$ cat src/rtl/crc_stream_enc.sv
// Streaming CRC encoder: forwards each frame word unchanged, then appends one beat carrying the
// frame CRC. Valid/ready on both sides, single-entry output register, one word per clock.
module crc_stream_enc #(
    parameter int unsigned   DW     = 64,
    parameter int unsigned   CW     = 8,
    parameter logic [CW-1:0] POLY   = CW'(8'h07),
    parameter logic [CW-1:0] INIT   = '0,
    parameter logic [CW-1:0] XOROUT = '0
) (
    input  logic          clk,
    input  logic          reset_n,
    input  logic          clr,
    input  logic          s_valid,
    output logic          s_ready,
    input  logic [DW-1:0] s_data,
    input  logic          s_last,
    output logic          m_valid,
    input  logic          m_ready,
    output logic [DW-1:0] m_data,
    output logic          m_last,
    output logic          m_crc_beat
);

    typedef enum logic [1:0] {
        IDLE = 2'd0,
        BODY = 2'd1,
        TAIL = 2'd2
    } state_t;

    state_t        state;
    logic [CW-1:0] crc;

    logic          slot_free;
    logic          acc;
    logic          out_xfer;
    logic [CW-1:0] crc_base;
    logic [CW-1:0] crc_next;

    // Serial MSB-first LFSR over one full word, unrolled into a single combinational step.
    function automatic logic [CW-1:0] crc_fn(input logic [CW-1:0] c, input logic [DW-1:0] d);
        logic [CW-1:0] r;
        logic          fb;
        r = c;
        for (int i = int'(DW) - 1; i >= 0; i--) begin
            fb = r[CW-1] ^ d[i];
            r  = (r << 1) ^ (fb ? POLY : '0);
        end
        return r;
    endfunction

    assign slot_free = !m_valid || m_ready;
    assign s_ready   = reset_n && slot_free && (state != TAIL) && !clr;
    assign acc       = s_valid && s_ready;
    assign out_xfer  = m_valid && m_ready;
    assign crc_base  = (state == IDLE) ? INIT : crc;
    assign crc_next  = crc_fn(crc_base, s_data);

    // Frame FSM, running CRC and output holding register; clr outranks any load.
    always_ff @(posedge clk or negedge reset_n) begin
        if (!reset_n) begin
            state      <= IDLE;
            crc        <= INIT;
            m_valid    <= 1'b0;
            m_data     <= '0;
            m_last     <= 1'b0;
            m_crc_beat <= 1'b0;
        end else if (clr) begin
            state      <= IDLE;
            crc        <= INIT;
            m_valid    <= 1'b0;
            m_last     <= 1'b0;
            m_crc_beat <= 1'b0;
        end else begin
            if (out_xfer) begin
                m_valid <= 1'b0;
            end
            case (state)
                IDLE, BODY: begin
                    if (acc) begin
                        m_valid    <= 1'b1;
                        m_data     <= s_data;
                        m_last     <= 1'b0;
                        m_crc_beat <= 1'b0;
                        if (s_last) begin
                            crc   <= crc_next ^ XOROUT;
                            state <= TAIL;
                        end else begin
                            crc   <= crc_next;
                            state <= BODY;
                        end
                    end
                end
                TAIL: begin
                    if (slot_free) begin
                        m_valid    <= 1'b1;
                        m_data     <= DW'(crc) << (DW - CW);
                        m_last     <= 1'b1;
                        m_crc_beat <= 1'b1;
                        crc        <= INIT;
                        state      <= IDLE;
                    end
                end
                default: state <= IDLE;
            endcase
        end
    end

endmodule

$ cat config.mk
export PLATFORM = asap7
export DESIGN_NAME = crc_stream_enc
export DESIGN_NICKNAME = d
export VERILOG_FILES = /design/src/rtl/crc_stream_enc.sv
export SDC_FILE = /design/constraint.sdc
export NUM_CORES = 1
export LEC_CHECK = 0
export BUFFER_PORTS_ARGS = -buffer_cell BUFx4_ASAP7_75t_R
export CORE_MARGIN = 0.5
export CORE_UTILIZATION = 45
export CORNER = TC
export DETAILED_ROUTE_END_ITERATION = 6
export PLACE_DENSITY = 0.72
export SYNTH_ARGS = -nofsm -noshare
export SYNTH_HDL_FRONTEND = slang
export SYNTH_SLANG_ARGS = --single-unit
$ cat constraint.sdc
# times in ps, capacitances in fF
create_clock -name clk -period 810 [get_ports clk]
set_input_delay 40.5 -clock clk [delete_from_list [all_inputs] [get_ports clk]]
set_output_delay 40.5 -clock clk [all_outputs]
set_load 2 [all_outputs]
==> results.sh, run 1 <==
export IMPL_clk_latency_ps=64
export IMPL_grt_max_degree=66
export IMPL_critical_path_arrival_ps=711
export IMPL_syn_instance_count=492
export IMPL_netlist_area_um2=82.61
export IMPL_cp_end_kind="flop"
export IMPL_maxCapViolCount=0
export IMPL_tightest_slew_ps=218.9
export IMPL_viasPerCell=6.193
export IMPL_synth_largest_area_cell="DFFASRHQNx1"
export IMPL_hold_viol=0
export IMPL_layout_commonest_cell="BUFx4"
export IMPL_cts_resized=0
export IMPL_cp_startpoint="state[1]"
export IMPL_yosys_warnings=1
export IMPL_drc_errors=0
export IMPL_io_pins=138
export IMPL_grt_pass1_wl_um=2477
export IMPL_clkTransAtPathRegs_ps=24
export IMPL_path_delay_family="XOR/XNOR gates"
export IMPL_drt_iter0_drc=148
export IMPL_cts_buffer_depth=2
export IMPL_yosysSeqAreaShare_pct=34.87
export IMPL_critPathMostFrequentCell="XNOR2x1"
export IMPL_die_h_um=14.55
export IMPL_area_growth_syn_to_layout_pct=26.17
export IMPL_routedWlPerCell_um=1.886
export IMPL_fin_crit_sh_pct=82.44
export IMPL_yosysUniqueCellTypes=28
export IMPL_critPathMaxStageDelay_ps=98
export IMPL_final_max_slew_viol_count=0
export IMPL_crit_buf_inv=0
export IMPL_drive_gt1_share_pct=42.66
export IMPL_worstPathMaxFanout=12
export IMPL_cp_endpoint="crc[3]"
export IMPL_path_class="reg -> reg"
export IMPL_min_period_ps=667.8
export IMPL_crit_slowest_cell="DFFASRHQNx1"
export IMPL_critPathRequiredTime_ps=853
export IMPL_vias=5047
export IMPL_worstHoldStart="s_data[29]"
export IMPL_antenna_cells=0
export IMPL_rsz0062_at_grt="no"
export IMPL_start_util_pct=45.33
export IMPL_crit_reg2reg_launch="state[1]"
export IMPL_r2r_slack_ps=142
export IMPL_dp_hpwl_um=1218
export IMPL_syn_avg_cell_area_um2=0.1679
export IMPL_cts_sinks=76
export IMPL_cts_root_buf="BUFx4"
export IMPL_hold_class="in -> reg"
export IMPL_h_tree_depth=3
export IMPL_yosys_top_cells_area="DFFASRHQNx1 (35%), XNOR2x2 (19%), XNOR2x1 (16%)"
export IMPL_worst_path_stages=16
export IMPL_r2r_end="crc[3]"
export IMPL_wl_m2_um=564
export IMPL_slew_limit_headroom_pct=31.60
export IMPL_fillCellCount=926
export IMPL_die_x_um=14.55
export IMPL_dr_wl_m4_um=137
export IMPL_rr_worst_depth=16
export IMPL_max_freq_mhz=1497
export IMPL_dr_pass1_iters=4
export IMPL_routed_wl_m3_um=762
export IMPL_cts_tree="built"
export IMPL_synth_seq_cells=76
export IMPL_crit_path_start_kind="flop"
export IMPL_nNetsFinal=780
export IMPL_cp_cell_sequence="AO21x2, XOR2x1, XOR2x1, XNOR2x2, XNOR2x1, XOR2x1, XNOR2x1, XNOR2x1, XOR2x2, XNOR2x2, XNOR2x1, XOR2x2, XNOR2x2, XNOR2x1, XNOR2x1, OAI22x1"
export IMPL_grt_overflow=0
export IMPL_drt_wl_total_um=1537
export IMPL_finClkSkew_ps=4.280
export IMPL_outcome="complete, no violations"
export IMPL_ant_nets=0
export IMPL_core_area_um2=182.3
export IMPL_dieArea_um2=211.7
export IMPL_place_port_buffers=137
export IMPL_placement_rows=50
export IMPL_first_global_vias=5036
export IMPL_cts_buffers=9
export IMPL_yosys_area_top_type_share_pct=34.87
export IMPL_finalSetupTns_ps=0
export IMPL_finalWeightedCongestion=0.5816
export IMPL_setup_viol=0
export IMPL_layout_common_cells="BUFx4 (146), XNOR2x2 (96), DFFASRHQNx1 (76), TIEHIx1 (76), XNOR2x1 (75)"
export IMPL_track_usage_pct=9.328
==> how the worst min path moves through the flow <==
stage,endpoint,depth (start not counted)
global route,m_data[46],2
floorplan,crc[0],0
CTS,m_data[54],2
global placement,m_data[56],1
detailed placement,m_crc_beat,1
finish,m_data[29],2
==> state kept, by name (all words and copies together), names as in the netlist <==
register,count
m_crc_beat,1
m_valid,1
m_data,64
state,2
crc,8
==> cells in the mapped netlist <==
master,n
AO32x2,1
OR3x1,1
AO22x1,56
BUFx2,16
OR2x2,2
OR4x1,1
AO21x1,6
DFFASRHQNx1,76
NAND3x1,1
OA21x2,1
AO32x1,1
AND2x2,2
XOR2x2,26
OA211x2,8
XNOR2x1,75
AND3x1,1
AOI21x1,8
OAI22x1,8
NOR2x1,2
AND4x1,1
AO21x2,3
BUFx6f,2
XOR2x1,17
INVx1,69
NAND2x1,10
TIEHIx1,1
OAI21x1,1
XNOR2x2,96
==> timing repair <==
action                    CTS  global route
setup buffers               0             0
hold buffers                4             7
hold endpoints to repair   34             7
==> routing by layer <==
layer,share of wire (%),GRT usage [%],up-vias
M1,-,-,1794
M2,37,21.48,2810
M3,50,18.18,346
M4,8.9,2.370,97
M5,4.6,3.890,0
M6,0,0,0
M7,0,0,-
==> metrics by stage <==
| stage | hold slack [ps] | utilization [%] | cells | area (um2) | setup WS, ps |
|---|---|---|---|---|---|
| after floorplan | 19.34 | - | 567 | 85.89 | 197.1 |
| after global placement | 57.77 | 55.70 | 788 | 101.5 | 158.1 |
| after detailed placement | 58.16 | 55.70 | 788 | 101.5 | 147.7 |
| after CTS | 0.4231 | 56.91 | 808 | 103.7 | 142.2 |
| after global routing | 0.03674 | 57.19 | 815 | 104.2 | 122.5 |
| final | 4.060 | 57.19 | 815 | 104.2 | 142.2 |
==> layout make-up <==
cell class                 instances  area, um2  share of cell area, %
timing repair buffer             150      14.96                  14.35
clock inverter                     2     0.1458                 0.1399
tie                               76      3.324                  3.189
inverter                          69      3.018                  2.896
multi-input combinational        328      49.28                  47.28
tap                              100      2.916                  2.798
sequential                        76      28.81                  27.64
clock buffer                      14      1.779                  1.707
==> cells by family (layout without fill, tap and decap cells) <==
logic type	count (synthesis)	after routing	synth area share (%)
XOR/XNOR	214	214	43.17
AO/OA/AOI/OAI	93	93	14.14
buffers and inverters	87	235	5.418
flip-flops	76	76	34.87
AND/OR/NAND/NOR	21	21	2.347
other	1	76	0.05295
Power of run 1 is not shown: default switching activity piles up to over one toggle a cycle in this logic, so the estimate is an artifact.
==> run 2, diff against run 1 <==
==> constraint.sdc (replaced) <==
# times in ps, capacitances in fF
create_clock -name clk -period 685 [get_ports clk]
set_input_delay 34.25 -clock clk [delete_from_list [all_inputs] [get_ports clk]]
set_output_delay 34.25 -clock clk [all_outputs]
set_load 2 [all_outputs]
==> run 2 against run 1 <==
Compared with the run above: cell count increased by 6.5%; register-to-register slack got worse by 120 ps; via count increased by 5.0%; critical path type unchanged; global-route usage increased by 0.37 points.
==> results.sh, run 2 (synthesis gave the netlist of run 1 again) <==
export IMPL_cp_cell_sequence="AO21x1, XOR2x2, XNOR2x2, XNOR2x2, XNOR2x1, XNOR2x2, XOR2x2, XNOR2x1, XNOR2x2, XOR2x1, XOR2x2, XNOR2x2, XNOR2x1, XNOR2x1, XNOR2x1, OAI22x1"
export IMPL_setup_viol=0
export IMPL_die_h_um=14.55
export IMPL_drt_wl_total_um=1598
export IMPL_routed_wl_m3_um=817
export IMPL_start_util_pct=45.33
export IMPL_hold_viol=0
export IMPL_cts_sinks=76
export IMPL_clk_latency_ps=64
export IMPL_area_growth_syn_to_layout_pct=30.87
export IMPL_critical_path_arrival_ps=707
export IMPL_vias=5300
export IMPL_ant_nets=0
export IMPL_dr_wl_m4_um=149
export IMPL_h_tree_depth=3
export IMPL_drt_iter0_drc=61
export IMPL_grt_pass1_wl_um=2587
export IMPL_track_usage_pct=9.698
export IMPL_worstPathMaxFanout=12
export IMPL_layout_common_cells="BUFx4 (146), XNOR2x2 (96), DFFASRHQNx1 (76), TIEHIx1 (76), XNOR2x1 (75)"
export IMPL_crit_reg2reg_launch="state[0]"
export IMPL_cts_buffer_depth=2
export IMPL_max_flop_register="m_data"
export IMPL_antenna_cells=0
export IMPL_grt_overflow=0
export IMPL_critPathMaxStageDelay_ps=95
export IMPL_nNetsFinal=833
export IMPL_place_port_buffers=137
export IMPL_viasPerCell=6.106
export IMPL_crit_slowest_cell="DFFASRHQNx1"
export IMPL_routedWlPerCell_um=1.841
export IMPL_cts_tree="built"
export IMPL_hold_class="in -> async"
export IMPL_clkTransAtPathRegs_ps=23
export IMPL_cts_buffers=9
export IMPL_io_pins=138
export IMPL_r2r_end="crc[5]"
export IMPL_finClkSkew_ps=3.482
export IMPL_slew_limit_headroom_pct=32.71
export IMPL_dp_hpwl_um=1260
export IMPL_wl_m2_um=566
export IMPL_core_area_um2=182.3
export IMPL_r2r_slack_ps=21
export IMPL_cts_root_buf="BUFx4"
export IMPL_top_layer="M5"
export IMPL_grt_max_degree=66
export IMPL_drc_errors=0
export IMPL_die_x_um=14.55
export IMPL_maxCapViolCount=0
export IMPL_crit_path_start_kind="flop"
export IMPL_tightest_slew_ps=215.3
export IMPL_rr_worst_depth=16
export IMPL_placement_rows=50
export IMPL_dieArea_um2=211.7
export IMPL_first_global_vias=5390
export IMPL_finalWeightedCongestion=0.5827
export IMPL_min_period_ps=664.0
export IMPL_utilization_pct=59.32
export IMPL_drive_gt1_share_pct=46.61
export IMPL_max_freq_mhz=1506
export IMPL_outcome="complete, no violations"
export IMPL_largest_reg_flops=64
export IMPL_cp_end_kind="flop"
export IMPL_final_max_slew_viol_count=0
export IMPL_dr_pass1_iters=4
export IMPL_cts_resized=0
export IMPL_rsz0062_at_grt="no"
export IMPL_reg_top3="m_data (64), crc (8), state (2)"
export IMPL_layout_commonest_cell="BUFx4"
export IMPL_path_class="reg -> reg"
export IMPL_finalSetupTns_ps=0
export IMPL_critPathRequiredTime_ps=728
export IMPL_fin_crit_sh_pct=96.93
run 2: cell types whose count changed in the layout (fill, tap and decap cells not counted), sizes merged:
cell  previous run  this run
BUF            164       217
run 2: metrics by stage:
step                cell area (um2)  hold WS (ps)  worst slack (ps)  instances
floorplan                     85.89         13.09             72.06        567
global placement              101.7         52.70             36.71        790
detailed placement            101.7         53.82             26.67        790
CTS                           108.1         6.370             21.75        868
global route                  108.1         4.067             3.748        868
finish                        108.1         7.190             21.05        868
run 2: worst max-delay path, delay by kind of cell, from the launching register on:
kind | cells | cell delay (ps)
xor gates and xnor gates | 14 | 490
DFF | 1 | 95
AOI/OAI and AO/OA | 2 | 53
run 2: final cells by class:
| cell class | count | area (um2) |
|---|---|---|
| clock buffers | 14 | 1.750 |
| multi-input cells | 328 | 49.28 |
| clock inverters | 2 | 0.1604 |
| well taps | 100 | 2.916 |
| tie cells | 76 | 3.324 |
| flip-flops and latches | 76 | 28.81 |
| inverters | 69 | 3.018 |
| repair buffers | 203 | 18.85 |
| fillers | 867 | 74.14 |
run 2: how the worst max path moves through the flow:
stage	depth (start not counted)	to	slack [ps]	startpoint
global placement	16	crc[5]	37	state[0]
finish	16	crc[5]	21	state[0]
detailed placement	16	crc[5]	27	state[0]
CTS	16	crc[5]	22	state[0]
floorplan	17	crc[3]	72	state[1]
global route	16	crc[5]	4	state[0]
run 2: timing repair:
item,in CTS,in global routing
hold buffers,62,0
hold endpoints to repair,91,0
endpoints found under the setup margin,0,0
setup buffers,0,0
run 2: layer usage:
metal  global-route usage [%]  vias up
M1                          -     1888
M2                      21.38     2956
M3                      19.93      366
M4                      3.028       90
M5                      3.069        0
M6                          0        0
M7                          0        -
Power of run 2 is left out for the same reason.
